File: src/rtl/freq_pkg.sv
// Shared types and level limits for the frequency step controller.
package freq_pkg;

   typedef enum logic [1:0] {
      IDLE      = 2'd0,
      UP_HOLD   = 2'd1,
      DN_HOLD   = 2'd2,
      BOTH_LOCK = 2'd3
   } freq_state_e;

   localparam int LEVEL_W = 3;
   localparam logic [LEVEL_W-1:0] LEVEL_MAX = 3'd7;
   localparam logic [LEVEL_W-1:0] LEVEL_MIN = 3'd0;

endpackage

File: src/rtl/btn_debounce.sv
// Two-flop synchronizer followed by a stability counter; the debounced level
// follows the synchronized input only after DEBOUNCE_CYCLES equal samples.
module btn_debounce #(
   parameter int unsigned DEBOUNCE_CYCLES = 500000
) (
   input  logic clk_i,
   input  logic reset,
   input  logic btn_i,
   output logic level_o
);

   localparam int unsigned CNT_W = (DEBOUNCE_CYCLES > 1) ? $clog2(DEBOUNCE_CYCLES) : 1;
   localparam logic [CNT_W-1:0] CNT_LAST = CNT_W'(DEBOUNCE_CYCLES - 1);

   logic             sync1_q;
   logic             sync2_q;
   logic             level_q;
   logic             level_d;
   logic [CNT_W-1:0] cnt_q;
   logic [CNT_W-1:0] cnt_d;

   // Count only while the synchronized sample disagrees with the accepted level.
   always_comb begin
      level_d = level_q;
      cnt_d   = cnt_q;
      if (sync2_q == level_q) begin
         cnt_d = '0;
      end else if (cnt_q == CNT_LAST) begin
         level_d = sync2_q;
         cnt_d   = '0;
      end else begin
         cnt_d = cnt_q + CNT_W'(1);
      end
   end

   always_ff @(posedge clk_i) begin
      if (reset) begin
         sync1_q <= 1'b0;
         sync2_q <= 1'b0;
         level_q <= 1'b0;
         cnt_q   <= '0;
      end else begin
         sync1_q <= btn_i;
         sync2_q <= sync1_q;
         level_q <= level_d;
         cnt_q   <= cnt_d;
      end
   end

   assign level_o = level_q;

endmodule

File: src/rtl/freq_step_ctrl.sv
// Two-button frequency level controller: debounced press steps the level once,
// holding auto-repeats, pressing both locks out stepping until both release.
module freq_step_ctrl
   import freq_pkg::*;
#(
   parameter int unsigned DEBOUNCE_CYCLES = 500000,
   parameter int unsigned REPEAT_DELAY    = 25000000,
   parameter int unsigned REPEAT_PERIOD   = 10000000
) (
   input  logic               clk_i,
   input  logic               reset,
   input  logic               up_btn_i,
   input  logic               down_btn_i,
   output logic               up_step_o,
   output logic               down_step_o,
   output logic [LEVEL_W-1:0] level_o,
   output logic               at_max_o,
   output logic               at_min_o
);

   localparam int unsigned HOLD_MAX = (REPEAT_DELAY > REPEAT_PERIOD) ? REPEAT_DELAY : REPEAT_PERIOD;
   localparam int unsigned HOLD_W   = (HOLD_MAX > 1) ? $clog2(HOLD_MAX) : 1;
   localparam logic [HOLD_W-1:0] DELAY_LAST  = HOLD_W'(REPEAT_DELAY - 1);
   localparam logic [HOLD_W-1:0] PERIOD_LAST = HOLD_W'(REPEAT_PERIOD - 1);

   logic up_db;
   logic dn_db;
   logic up_db_q;
   logic dn_db_q;
   logic up_rise;
   logic dn_rise;

   freq_state_e       state_q;
   freq_state_e       state_d;
   logic [HOLD_W-1:0] hold_cnt_q;
   logic [HOLD_W-1:0] hold_cnt_d;
   logic              rep_q;
   logic              rep_d;
   logic              hold_fire;
   logic              up_req;
   logic              dn_req;

   logic [LEVEL_W-1:0] level_q;
   logic [LEVEL_W-1:0] level_d;
   logic               up_step_q;
   logic               up_step_d;
   logic               dn_step_q;
   logic               dn_step_d;

   btn_debounce #(.DEBOUNCE_CYCLES(DEBOUNCE_CYCLES)) u_up_db (
      .clk_i   (clk_i),
      .reset   (reset),
      .btn_i   (up_btn_i),
      .level_o (up_db)
   );

   btn_debounce #(.DEBOUNCE_CYCLES(DEBOUNCE_CYCLES)) u_dn_db (
      .clk_i   (clk_i),
      .reset   (reset),
      .btn_i   (down_btn_i),
      .level_o (dn_db)
   );

   assign up_rise = up_db & ~up_db_q;
   assign dn_rise = dn_db & ~dn_db_q;

   // rep_q selects between the initial delay and the steady repeat period.
   assign hold_fire = rep_q ? (hold_cnt_q == PERIOD_LAST) : (hold_cnt_q == DELAY_LAST);

   always_comb begin
      state_d    = state_q;
      hold_cnt_d = hold_cnt_q;
      rep_d      = rep_q;
      up_req     = 1'b0;
      dn_req     = 1'b0;
      if (up_db && dn_db) begin
         state_d    = BOTH_LOCK;
         hold_cnt_d = '0;
         rep_d      = 1'b0;
      end else begin
         case (state_q)
            IDLE: begin
               hold_cnt_d = '0;
               rep_d      = 1'b0;
               if (up_rise) begin
                  state_d = UP_HOLD;
                  up_req  = 1'b1;
               end else if (dn_rise) begin
                  state_d = DN_HOLD;
                  dn_req  = 1'b1;
               end
            end
            UP_HOLD, DN_HOLD: begin
               if ((state_q == UP_HOLD) ? !up_db : !dn_db) begin
                  state_d    = IDLE;
                  hold_cnt_d = '0;
                  rep_d      = 1'b0;
               end else if (hold_fire) begin
                  up_req     = (state_q == UP_HOLD);
                  dn_req     = (state_q == DN_HOLD);
                  hold_cnt_d = '0;
                  rep_d      = 1'b1;
               end else begin
                  hold_cnt_d = hold_cnt_q + HOLD_W'(1);
               end
            end
            BOTH_LOCK: begin
               if (!up_db && !dn_db) state_d = IDLE;
            end
            default: state_d = IDLE;
         endcase
      end
   end

   // Saturation: a request at the limit still advances the FSM but emits nothing.
   always_comb begin
      up_step_d = up_req && (level_q != LEVEL_MAX);
      dn_step_d = dn_req && (level_q != LEVEL_MIN);
      level_d   = level_q;
      if (up_step_d)      level_d = level_q + LEVEL_W'(1);
      else if (dn_step_d) level_d = level_q - LEVEL_W'(1);
   end

   always_ff @(posedge clk_i) begin
      if (reset) begin
         state_q    <= IDLE;
         hold_cnt_q <= '0;
         rep_q      <= 1'b0;
         up_db_q    <= 1'b0;
         dn_db_q    <= 1'b0;
         level_q    <= LEVEL_MIN;
         up_step_q  <= 1'b0;
         dn_step_q  <= 1'b0;
      end else begin
         state_q    <= state_d;
         hold_cnt_q <= hold_cnt_d;
         rep_q      <= rep_d;
         up_db_q    <= up_db;
         dn_db_q    <= dn_db;
         level_q    <= level_d;
         up_step_q  <= up_step_d;
         dn_step_q  <= dn_step_d;
      end
   end

   assign up_step_o   = up_step_q;
   assign down_step_o = dn_step_q;
   assign level_o     = level_q;
   assign at_max_o    = (level_q == LEVEL_MAX);
   assign at_min_o    = (level_q == LEVEL_MIN);

endmodule

File: config.mk
export PLATFORM = ihp-sg13g2
export DESIGN_NAME = freq_step_ctrl
export DESIGN_NICKNAME = d
export VERILOG_FILES = /design/src/rtl/freq_pkg.sv /design/src/rtl/btn_debounce.sv /design/src/rtl/freq_step_ctrl.sv
export SDC_FILE = /design/constraint.sdc
export NUM_CORES = 1
export LEC_CHECK = 0
export BUFFER_PORTS_ARGS = -buffer_cell sg13g2_buf_2
export CORE_MARGIN = 20
export CORE_UTILIZATION = 25
export CTS_BUF_LIST = sg13g2_buf_8
export DETAILED_ROUTE_END_ITERATION = 16
export HOLD_SLACK_MARGIN = 0.08
export SETUP_SLACK_MARGIN = 0.05
export SKIP_CTS_REPAIR_TIMING = 1
export SLEW_MARGIN = 25
export SYNTH_ARGS = -nofsm -noshare
export SYNTH_HDL_FRONTEND = slang
export SYNTH_SLANG_ARGS = --single-unit
File: constraint.sdc
create_clock -name clk_i -period 1.7 [get_ports clk_i]
set_input_delay 0.085 -clock clk_i [delete_from_list [all_inputs] [get_ports clk_i]]
set_output_delay 0.085 -clock clk_i [all_outputs]
set_load 0.005 [all_outputs]
## Word-level counts from Yosys, hierarchy flattened

Index checks and enable logic that the tools add are counted.

| storage, ports and cells | value |
|---|---|
| latch bits | 0 |
| register bits | 79 |
| output and inout bits | 7 |
| input port bits | 4 |
| memory bits (read-only) | 0 |
| logic and storage cells | 88 |
| memories kept | 0 |
| RAM bits | 0 |

| cells by class | value |
|---|---|
| $mul | 0 |
| $add $sub $neg | 5 |
| order comparisons | 0 |
| multiplexer cells | 27 |
| bitwise logic cells | 6 |
| shift operators | 0 |
| divide/modulo/power cells | 0 |
| reduce and logical (&&, ||, !) cells | 19 |
| equal/unequal tests | 15 |

Operators with widths:

| operator | number |
|---|---|
| $mux 25 | 2 |
| $pmux 25 s2 | 1 |
| $add 19x1->19 const B | 2 |
| $eq 19x19->1 const B | 2 |
| $add 25x1->25 const B | 1 |
| $eq 25x24->1 const B | 1 |
| $eq 25x25->1 const B | 1 |
| $mux 1 | 13 |
| $ne 3x3->1 const B | 4 |
| $mux 2 | 5 |
| $mux 3 | 2 |
| $pmux 1 s2 | 3 |
| $pmux 2 s3 | 1 |
| $reduce_and 2->1 | 3 |
| $reduce_or 3->1 | 2 |
| $eq 2x2->1 const B | 2 |
| $logic_and 1x1->1 | 4 |
| $ne 4x4->1 const B | 1 |
| $not 1->1 | 4 |
| $reduce_bool 2->1 | 2 |
| $reduce_or 2->1 | 2 |
| $add 3x1->3 const B | 1 |
| $eq 3x3->1 const B | 1 |
| $logic_not 3->1 | 1 |
| other kinds (8) | 11 |

## Logic depth before layout (Yosys ltp)

Gate-level depths: netlist (run 1).

| logic depth | value |
|---|---|
| word-level depth | 9 |
| gate-level depth with buffers | 10 |
| gate-level depth less buffers | 6 |

## Modules after synthesis

From an unflattened synthesis (run 1), not the netlist that was laid out.

| second synthesis, totals | value |
|---|---|
| cell total of the unflattened synthesis | 474 |
| area, all modules | 7747.3 um^2 |

By module, submodules not included:

| module | times used | sequential area each (um^2) | area each (um^2) | cells each |
|---|---|---|---|---|
| btn_debounce | 2 | 1077.8 | 1994.0 | 112 |
| freq_step_ctrl | 1 | 1714.6 | 3759.2 | 250 |

## Worst setup path before layout (run 1)

No wires, ideal clock.

| path | value |
|---|---|
| path kind | reg-to-reg |
| start point | reg state_q[1] |
| end point | reg hold_cnt_q[19] |
| library setup time | 120 ps |
| clock period less this slack | 1310 ps |
| stages on the path, launching flop included | 9 |
| buffers on the path | 2 |
| data arrival time | 1190 ps |
| required time | 1580 ps |
| slack | 390 ps |
| cells stage by stage | dfrbpq_1 buf_16 and2_2 buf_8 nor4_2 and3_2 nand4_1 xor2_1 nor2_2 |

| between the ends | value |
|---|---|
| longest elaborated chain between the ends | 4 |
| elaborated cells on any way between the ends | 8 |
| those cells by class | 2 x eq/ne; 3 x mux; 3 x reduce/logical |

RTL lines:

| element | line | source |
|---|---|---|
| from (decl) | freq_step_ctrl.sv:33 | `freq_state_e state_q;` |
| from (signal assigned) | freq_step_ctrl.sv:135 | `state_q <= state_d;` |
| $eq 2x1->1 | freq_step_ctrl.sv:81, freq_step_ctrl.sv:94 |  |
| $mux 1 | freq_step_ctrl.sv:94 | `if ((state_q == UP_HOLD) ? !up_db : !dn_db) begin` |
| $mux 25 | freq_step_ctrl.sv:94 |  |
| $pmux 25 s2 | freq_step_ctrl.sv:81 | `case (state_q)` |
| to (signal assigned) | freq_step_ctrl.sv:136 | `hold_cnt_q <= hold_cnt_d;` |
| to (decl) | freq_step_ctrl.sv:35 | `logic [HOLD_W-1:0] hold_cnt_q;` |

Parallel ways exist; a longest one is shown, timed or not.
A chain may end at the register's enable or synchronous reset.

## Worst setup path in the final report (run 1)

| path | value |
|---|---|
| start point | reg hold_cnt_q[13] |
| end point | reg hold_cnt_q[7] |

| between the ends | value |
|---|---|
| longest elaborated chain between the ends | 5 |
| elaborated cells on any way between the ends | 6 |
| those cells by class | 2 x eq/ne; 4 x mux |

RTL lines:

| element | line | source |
|---|---|---|
| $eq 25x25->1 / $eq 25x24->1 (equally long branches) | freq_step_ctrl.sv:68 | `assign hold_fire = rep_q ? (hold_cnt_q == PERIOD_LAST) : (hold_cnt_q == DELAY_LAST);` |
| $mux 1 * | freq_step_ctrl.sv:68 |  |
| $mux 25 * | freq_step_ctrl.sv:98 | `end else if (hold_fire) begin` |
| $mux 25 * | freq_step_ctrl.sv:94 |  |
| $pmux 25 s2 * | freq_step_ctrl.sv:81 |  |

Every way passes the cells marked *; elsewhere a longest branch is shown, timed or not.

==> results of run 1 <==
-- layout by cell type, fill, tap and decap left out, types with 16 or more instances in the layout --
master	n
dfrbpq_1	79
tiehi	79
nor2_1	71
xor2_1	31
nand2_1	29
xnor2_1	25
nand3_1	19
buf_8	17
inv_1	16
-- where the power goes --
group	total, mW	internal [mW]	switching [mW]
Clock	1.19	0.728	0.462
Combinational	0.0450	0.0135	0.0315
Sequential	2.52	2.52	0.00190
-- sequential cells by signal (all words and copies together), names as in the netlist --
name and cells:
dn_db_q 1, u_up_db.cnt_q 19, down_step_o 1, state_q 2, hold_cnt_q 25, u_dn_db.level_o 1
u_dn_db.sync1_q 1, u_up_db.level_o 1, level_o 3, rep_q 1, u_dn_db.cnt_q 19, up_db_q 1
up_step_o 1, u_dn_db.sync2_q 1, u_up_db.sync1_q 1, u_up_db.sync2_q 1
-- area by class of cell --
cell class | instances | share of cell area [%]
clock buffer | 17 | 4.80
clock inverter | 1 | 0.0651
multi-input combinational | 307 | 37.9
sequential | 79 | 46.3
timing repair buffer | 27 | 3.15
tie | 79 | 6.86
inverter | 15 | 0.977
-- metal layers --
metal   GRT usage (%)  vias to the layer above  wire length, um
Metal5              0                        -                2
Metal4              0                        2              108
Metal3           5.38                       25             4470
Metal2           7.28                     1194             5300
Metal1              -                     1604                -
-- path summary, 6_finish.rpt --
kind | startpoint | to | slack (ns) | cells past startpoint
setup / recovery | hold_cnt_q[13]$_SDFFE_PP0P_ | hold_cnt_q[7]$_SDFFE_PP0P_ | 0.24 | 7
setup reg to reg | hold_cnt_q[13]$_SDFFE_PP0P_ | hold_cnt_q[7]$_SDFFE_PP0P_ | 0.24 | 7
hold / removal | u_dn_db.sync1_q$_SDFF_PP0_ | u_dn_db.sync2_q$_SDFF_PP0_ | 0.26 | 1
hold reg to reg | u_dn_db.sync1_q$_SDFF_PP0_ | u_dn_db.sync2_q$_SDFF_PP0_ | 0.26 | 1
-- cell families (layout without fill, tap and decap cells) --
group,count (synthesis),after routing
multiplexers,3,3
other,1,79
XOR/XNOR,56,56
AND/OR/NAND/NOR,217,217
flip-flops,79,79
AO/OA/AOI/OAI,31,31
buffers and inverters,41,60
-- metrics by stage --
stage	setup slack, ns	instance area (um2)
final	0.237	8360
after CTS	0.231	8280
after detailed placement	0.246	7870
after floorplan	0.390	7990
after global routing	0.102	8360
after global placement	0.260	7870
-- critical path: stages, from the launching register on --
cell	delay (ns)
dfrbpq_1	0.24
nand4_1	0.14
nor4_1	0.14
a22oi_1	0.20
nor2_1	0.12
a21o_1	0.27
buf_2	0.18
nor2_1	0.05
==> results.toml, run 1 <==
[run_status]
status = "complete, but fails checks"
violations = "fanout limit"

[sta]
slew_violations = 0
hold_violations = 0
setup_viol = 0
max_freq_mhz = 684
drv_fanout = 1
fin_skew_ns = 0.00761
relSlewSlack_pct = 88.2
fin_crit_ns = 1.46
hold_ws_ns = 0.256
fin_crit_sh_pct = 86.0
worstMarginPinSlew_ns = 0.296
tns_ns = 0
rsz0062_at_grt = "false"

[layout]
syn_to_final_growth_pct = 12.6
multi_input_area_um2 = 3160
drive_gt1_share_pct = 6.86
nets = 530
n_antenna_cell = 0
final_util_pct = 29.2
n_fill_cell = 1921
regArea_um2 = 3870
stdcell_count = 525

[placement]
dp.cells = 502
hpwl_um = 7350
place_congestion = 0.464
port-buffer-count = 10

[floorplan]
fp.dieH_um = 212
fp.dieW_um = 212
start_util_pct = 26.0
n_tap_cell = 0
core-area_um2 = 28600
top_level_ports = 11
fp-row-count = 44
die_area_um2 = 45100

[synthesis]
synthSimpleGateAreaFrac_pct = 26.7
synthFlopType = "dfrbpq_1"
synthCells = 428
synth_warnings = 1
synth_xor_area_share_pct = 10.9
synth_top_cells_by_area = "dfrbpq_1 52%, nor2_1 6.9%, xor2_1 6.1%"
yosysMostFrequentCell = "dfrbpq_1"
synth_cell_types = 34
syn_area_per_cell_um2 = 17.3
synth_common_cells = "79 x dfrbpq_1, 71 x nor2_1, 31 x xor2_1, 29 x nand2_1, 25 x xnor2_1"
yosysSeqAreaShare_pct = 52.1
synth_compound_area_share_pct = 4.28
synth_mux_area_share_pct = 0.733
synth_top_cell_by_area = "dfrbpq_1"
synth_area_um2 = 7420
synth_seq_cells = 79
synth_top_area_share_pct = 52.1
synth_comb_area_leader = "simple AND/OR/NAND/NOR gates"

[clocking]
cts.sinks = 79
clk_latency_ns = 0.23
cts_tree = "built"
path_clk_slew_ns = 0.03
root_buffer = "buf_8"
cts_buffer_depth = 2
cts_max_level = 4
cts_made_buffers = 17

[detailed_routing]
drtAntennaViolNets = 0
wl_per_cell_um = 18.8
drt_iter0_drc = 90
num_vias = 2825
drc = 0
first_pass_iters = 4
wl_um = 9890
via_per_inst = 5.38

[setup_path]
cp_max_fo = 8
crit_arrival_ns = 1.57
worstSetupPathType = "reg2reg"
cp-end-kind = "flop"
critPathLaunchType = "flop"
required_ns = 1.81

[global_routing]
grt_overflow = 0
antenna_found_initial = 0
track_usage_pct = 3.12
grt_first_pass_wirelength_um = 16100
grt_max_degree = 17
grt_pass1_vias = 2848

[pwr]
cellPowerDensity_nw_per_um2 = 450
total_power_mw = 3.76
vdd_drop_max_v = 0.00949
p_leak_nw = 1290

[hold_path]
hold_class = "reg2reg"

[flow_run]
drv_cap = 0
No activity file was read; power rests on OpenSTA's default activity.
==> inputs of run 2 (changes only) <==
--- a/config.mk
+++ b/config.mk
@@ -6,13 +6,14 @@
 export NUM_CORES = 1
 export LEC_CHECK = 0
 export BUFFER_PORTS_ARGS = -buffer_cell sg13g2_buf_2
-export CORE_MARGIN = 20
+export CORE_MARGIN = 25
 export CORE_UTILIZATION = 25
 export CTS_BUF_LIST = sg13g2_buf_8
 export DETAILED_ROUTE_END_ITERATION = 16
 export HOLD_SLACK_MARGIN = 0.08
 export SETUP_SLACK_MARGIN = 0.05
 export SKIP_CTS_REPAIR_TIMING = 1
+export SKIP_LAST_GASP = 1
 export SLEW_MARGIN = 25
 export SYNTH_ARGS = -nofsm -noshare
 export SYNTH_HDL_FRONTEND = slang
==> results.toml, run 2 (synthesis gave the netlist of run 1 again) <==
[global_routing]
track_usage_pct = 2.94
antenna_found_initial = 0
grt_overflow = 0
grt_max_degree = 17
grt_first_pass_wirelength_um = 16500
grt_pass1_vias = 2911

[detailed_routing]
drtAntennaViolNets = 0
wl_per_cell_um = 18.9
num_vias = 2848
via_per_inst = 5.41
drt_iter0_drc = 77
wl_um = 9930
drc = 0
first_pass_iters = 6

[layout]
syn_to_final_growth_pct = 12.7
drive_gt1_share_pct = 6.65
n_antenna_cell = 0
largest_register_ff_count = 25
final_cell_mix = "79 x dfrbpq_1, 79 x tiehi, 71 x nor2_1"
n_fill_cell = 1983
top_regs = "hold_cnt_q x25, u_dn_db.cnt_q x19, u_up_db.cnt_q x19"
largest-register = "hold_cnt_q"
nets = 531

[setup_path]
worstSetupPathType = "reg2reg"
critPathLaunchType = "flop"
path_common_cell = "nand4_1"
cp-end-kind = "flop"
cp_max_fo = 4
worst_path_largest_cell_delay_ns = 0.22
r2r_slack_ns = 0.27
timing.rr.end = "level_o[1]$_SDFFE_PP0P_"
reg2reg_depth = 6
crit_slowest_cell = "o21ai_1"
crit_arrival_ns = 1.51
rr_startpoint = "hold_cnt_q[4]$_SDFFE_PP0P_"
crit_chain = "nand4_1 > nor2_1 > nand4_1 > o21ai_1 > mux2_1 > nor4_1"
required_ns = 1.79

[sta]
setup_viol = 0
drv_fanout = 1
max_freq_mhz = 701
fin_skew_ns = 0.00524
fin_crit_ns = 1.43
rsz0062_at_grt = "false"
hold_ws_ns = 0.255
worstMarginPinSlew_ns = 0.288
slew_violations = 0
hold_violations = 0
fin_crit_sh_pct = 83.9
tns_ns = 0
relSlewSlack_pct = 88.5

[hold_path]
holdPathStages = 1
min_to = "u_up_db.sync2_q$_SDFF_PP0_"
hold_class = "reg2reg"
worstHoldStart = "u_up_db.sync1_q$_SDFF_PP0_"

[clocking]
cts_max_level = 4
cts.sinks = 79
root_buffer = "buf_8"
clk_latency_ns = 0.23
path_clk_slew_ns = 0.03
cts_buffer_depth = 2
cts_tree = "built"
cts_made_buffers = 17

[placement]
port-buffer-count = 10
place_congestion = 0.444
hpwl_um = 7310

[floorplan]
fp.dieW_um = 222
n_tap_cell = 0
fp.dieH_um = 222
fp-row-count = 45
top_level_ports = 11
start_util_pct = 25.4
die_area_um2 = 49400
core-area_um2 = 29200

[run_status]
violations = "fanout limit"
status = "complete, but fails checks"

[pwr]
vdd_drop_max_v = 0.00760
cellPowerDensity_nw_per_um2 = 451
p_leak_nw = 1330

[flow_run]
drv_cap = 0
==> run 2: changes by cell type in the layout (fill, tap and decap cells not counted), sizes merged <==
cell / before / now
buf: 39 / 40
==> run 2: where the power goes <==
group	switching, mW	total (mW)	internal (mW)
combinational	0.0321	0.0457	0.0135
clock	0.470	1.20	0.728
sequential	0.00201	2.52	2.52
==> run 2: how the worst max path moves through the flow <==
stage                                      from  slack (ns)                     endpoint
detailed placement   hold_cnt_q[4]$_SDFFE_PP0P_        0.29      level_o[1]$_SDFFE_PP0P_
global placement    hold_cnt_q[13]$_SDFFE_PP0P_        0.33      level_o[1]$_SDFFE_PP0P_
CTS                  hold_cnt_q[4]$_SDFFE_PP0P_        0.27  hold_cnt_q[13]$_SDFFE_PP0P_
floorplan               state_q[1]$_SDFFE_PP0P_        0.39  hold_cnt_q[19]$_SDFFE_PP0P_
global route         hold_cnt_q[4]$_SDFFE_PP0P_        0.11  hold_cnt_q[13]$_SDFFE_PP0P_
finish               hold_cnt_q[4]$_SDFFE_PP0P_        0.27      level_o[1]$_SDFFE_PP0P_
==> run 2: cell type report <==
type                    count  area (um2)  area share [%]
flip-flops and latches     79        3870            46.3
multi-input cells         307        3160            37.8
tie cells                  79         573            6.85
clock buffers              17         401            4.79
repair buffers             28         269            3.21
inverters                  15        81.6           0.976
clock inverters             1        5.44          0.0651
==> run 2: worst max-delay path, delay by kind of cell, from the launching register on <==
| kind | cells | cell delay [ns] |
|---|---|---|
| and+or+nand+nor | 4 | 0.66 |
| AOI/OAI and AO/OA | 1 | 0.22 |
| muxes | 1 | 0.21 |
| DFF | 1 | 0.20 |
==> run 2: layer usage <==
layer   global-route usage [%]  wire length, um  part of all wire [%]  vias to the layer above
Metal1                       -                -                     -                     1605
Metal2                    6.97             5350                    54                     1215
Metal5                       0                0                     0                        -
Metal4                       0              156                   1.6                        0
Metal3                    4.98             4420                    44                       28
==> run 2: stage by stage <==
step | cell area [um2] | setup WS (ns) | cells | total power, mW | utilization, %
6_report | 8360 | 0.273 | 526 | 3.77 | 28.6
5_1_grt | 8360 | 0.107 | 526 | 3.90 | 28.6
4_1_cts | 8280 | 0.271 | 521 | 3.81 | 28.3
3_5_place_dp | 7880 | 0.285 | 503 | 2.58 | 26.9
3_3_place_gp | 7880 | 0.335 | 503 | 2.58 | 26.9
2_1_floorplan | 7990 | 0.390 | 506 | 2.58 | -
==> inputs of run 3 (changes only) <==
==> constraint.sdc (replaced) <==
create_clock -name clk_i -period 1.4 [get_ports clk_i]
set_input_delay 0.07 -clock clk_i [delete_from_list [all_inputs] [get_ports clk_i]]
set_output_delay 0.07 -clock clk_i [all_outputs]
set_load 0.005 [all_outputs]
==> results.toml, run 3 (synthesis gave the netlist of run 1 again) <==
[run_status]
status = "complete, but fails checks"
violations = "fanout limit"

[setup_path]
required_ns = 1.50
rr_startpoint = "hold_cnt_q[5]$_SDFFE_PP0P_"
cp_max_fo = 4
worstSetupPathType = "reg2reg"
critPathLaunchType = "flop"
r2r_slack_ns = 0.08
reg2reg_depth = 8
cp-end-kind = "flop"
critPathLaunch = "hold_cnt_q[5]$_SDFFE_PP0P_"
crit_path_end = "hold_cnt_q[12]$_SDFFE_PP0P_"
timing.rr.end = "hold_cnt_q[12]$_SDFFE_PP0P_"
crit_arrival_ns = 1.42

[layout]
stdcell_count = 555
largest_register_ff_count = 25
final_cell_mix = "79 x tiehi, 77 x dfrbpq_1, 69 x nor2_1"
drive_gt1_share_pct = 9.55
layout_commonest_cell = "tiehi"
n_fill_cell = 1954
largest-register = "hold_cnt_q"
syn_to_final_growth_pct = 16.3
top_regs = "hold_cnt_q x25, u_dn_db.cnt_q x19, u_up_db.cnt_q x19"
design_area_um2 = 8640
nets = 560
n_antenna_cell = 0

[detailed_routing]
via_per_inst = 5.30
num_vias = 2942
wl_um = 10100
wl_per_cell_um = 18.2
drtAntennaViolNets = 0
first_pass_iters = 4
drt_iter0_drc = 103
drc = 0

[sta]
drv_fanout = 1
rsz0062_at_grt = "true"
slew_violations = 0
fin_crit_ns = 1.32
relSlewSlack_pct = 86.6
tns_ns = 0
setup_viol = 0
max_freq_mhz = 758
worstMarginPinSlew_ns = 0.335
fin_crit_sh_pct = 94.3
fin_skew_ns = 0.00417
hold_violations = 0

[floorplan]
fp.dieW_um = 222
start_util_pct = 25.4
n_tap_cell = 0
fp-row-count = 45
top_level_ports = 11
core-area_um2 = 29200
fp.dieH_um = 222
die_area_um2 = 49400

[pwr]
vdd_drop_max_v = 0.00841
p_leak_nw = 1310
cellPowerDensity_nw_per_um2 = 529

[placement]
port-buffer-count = 10
hpwl_um = 7460
dpl-instance-area_um2 = 8010
place_congestion = 0.443
dp.cells = 519

[global_routing]
grt.busiest_layer = "Metal2"
gr-usage-metal4_pct = 0
grt_pass1_vias = 2958
use_metal3_pct = 4.87
grt_util_metal2_pct = 7.10
track_usage_pct = 2.93
grt_max_degree = 17
grt_overflow = 0
grt_first_pass_wirelength_um = 16900
antenna_found_initial = 0

[clocking]
cts_max_level = 4
cts_made_buffers = 17
path_clk_slew_ns = 0.03
cts_buffer_depth = 2
clk_latency_ns = 0.23
cts.sinks = 79
cts_tree = "built"
root_buffer = "buf_8"

[hold_path]
worstHoldStart = "u_dn_db.sync1_q$_SDFF_PP0_"
hold_class = "reg2reg"

[flow_run]
drv_cap = 0
==> run 3: changes by cell type in the layout (fill, tap and decap cells not counted), moves of 2 or more <==
cell      delta
nor2_2       +2
dfrbpq_1     -2
buf_2       +10
dfrbpq_2     +2
buf_1       +17
nor2_1       -2
==> run 3: critical path, stage by stage (launching register included) <==
cell	delay [ns]
dfrbpq_1	0.20
nand4_1	0.13
buf_2	0.13
nor4_2	0.19
buf_2	0.13
and2_1	0.14
nand3_1	0.11
xor2_1	0.12
nor2_1	0.06
==> run 3: power breakdown <==
part           switching, mW  internal, mW  total, mW
Sequential           0.00255          3.06       3.07
Combinational         0.0388        0.0191     0.0579
Clock                  0.562         0.884       1.45
==> run 3: layout make-up <==
class | count | area (um2) | area share, %
clock buffer | 17 | 401 | 4.64
clock inverter | 1 | 5.44 | 0.0630
inverter | 15 | 81.6 | 0.945
multi-input combinational | 307 | 3180 | 36.8
sequential | 79 | 3870 | 44.8
tie | 79 | 573 | 6.64
timing repair buffer | 57 | 521 | 6.03
==> run 3: per-layer routing <==
metal | routed length [um] | vias to the layer above | part of all wire [%]
Metal5 | 0 | - | 0
Metal4 | 171 | 0 | 1.7
Metal3 | 4410 | 31 | 44
Metal2 | 5540 | 1246 | 55
Metal1 | - | 1665 | -
==> run 3: worst min path at each step <==
stage / depth (start not counted) / to / slack [ns]
3_3_place_gp: 2 / u_dn_db.sync1_q$_SDFF_PP0_ / 0.23
5_1_grt: 1 / u_dn_db.sync2_q$_SDFF_PP0_ / 0.28
2_1_floorplan: 1 / u_dn_db.sync1_q$_SDFF_PP0_ / 0.16
3_5_place_dp: 2 / u_up_db.sync1_q$_SDFF_PP0_ / 0.23
6_report: 1 / u_dn_db.sync2_q$_SDFF_PP0_ / 0.26
4_1_cts: 2 / u_up_db.sync1_q$_SDFF_PP0_ / -0.03
==> run 3: per-stage QoR <==
step           util (%)  power, mW  setup slack (ns)  hold WS, ns
2_1_floorplan         -       3.13            0.0899        0.160
3_3_place_gp       27.4       3.14            0.0595        0.228
3_5_place_dp       27.4       3.14            0.0504        0.225
4_1_cts            28.8       4.60            0.0341      -0.0295
5_1_grt            29.6       4.71          -0.00657        0.281
6_report           29.6       4.57            0.0805        0.256
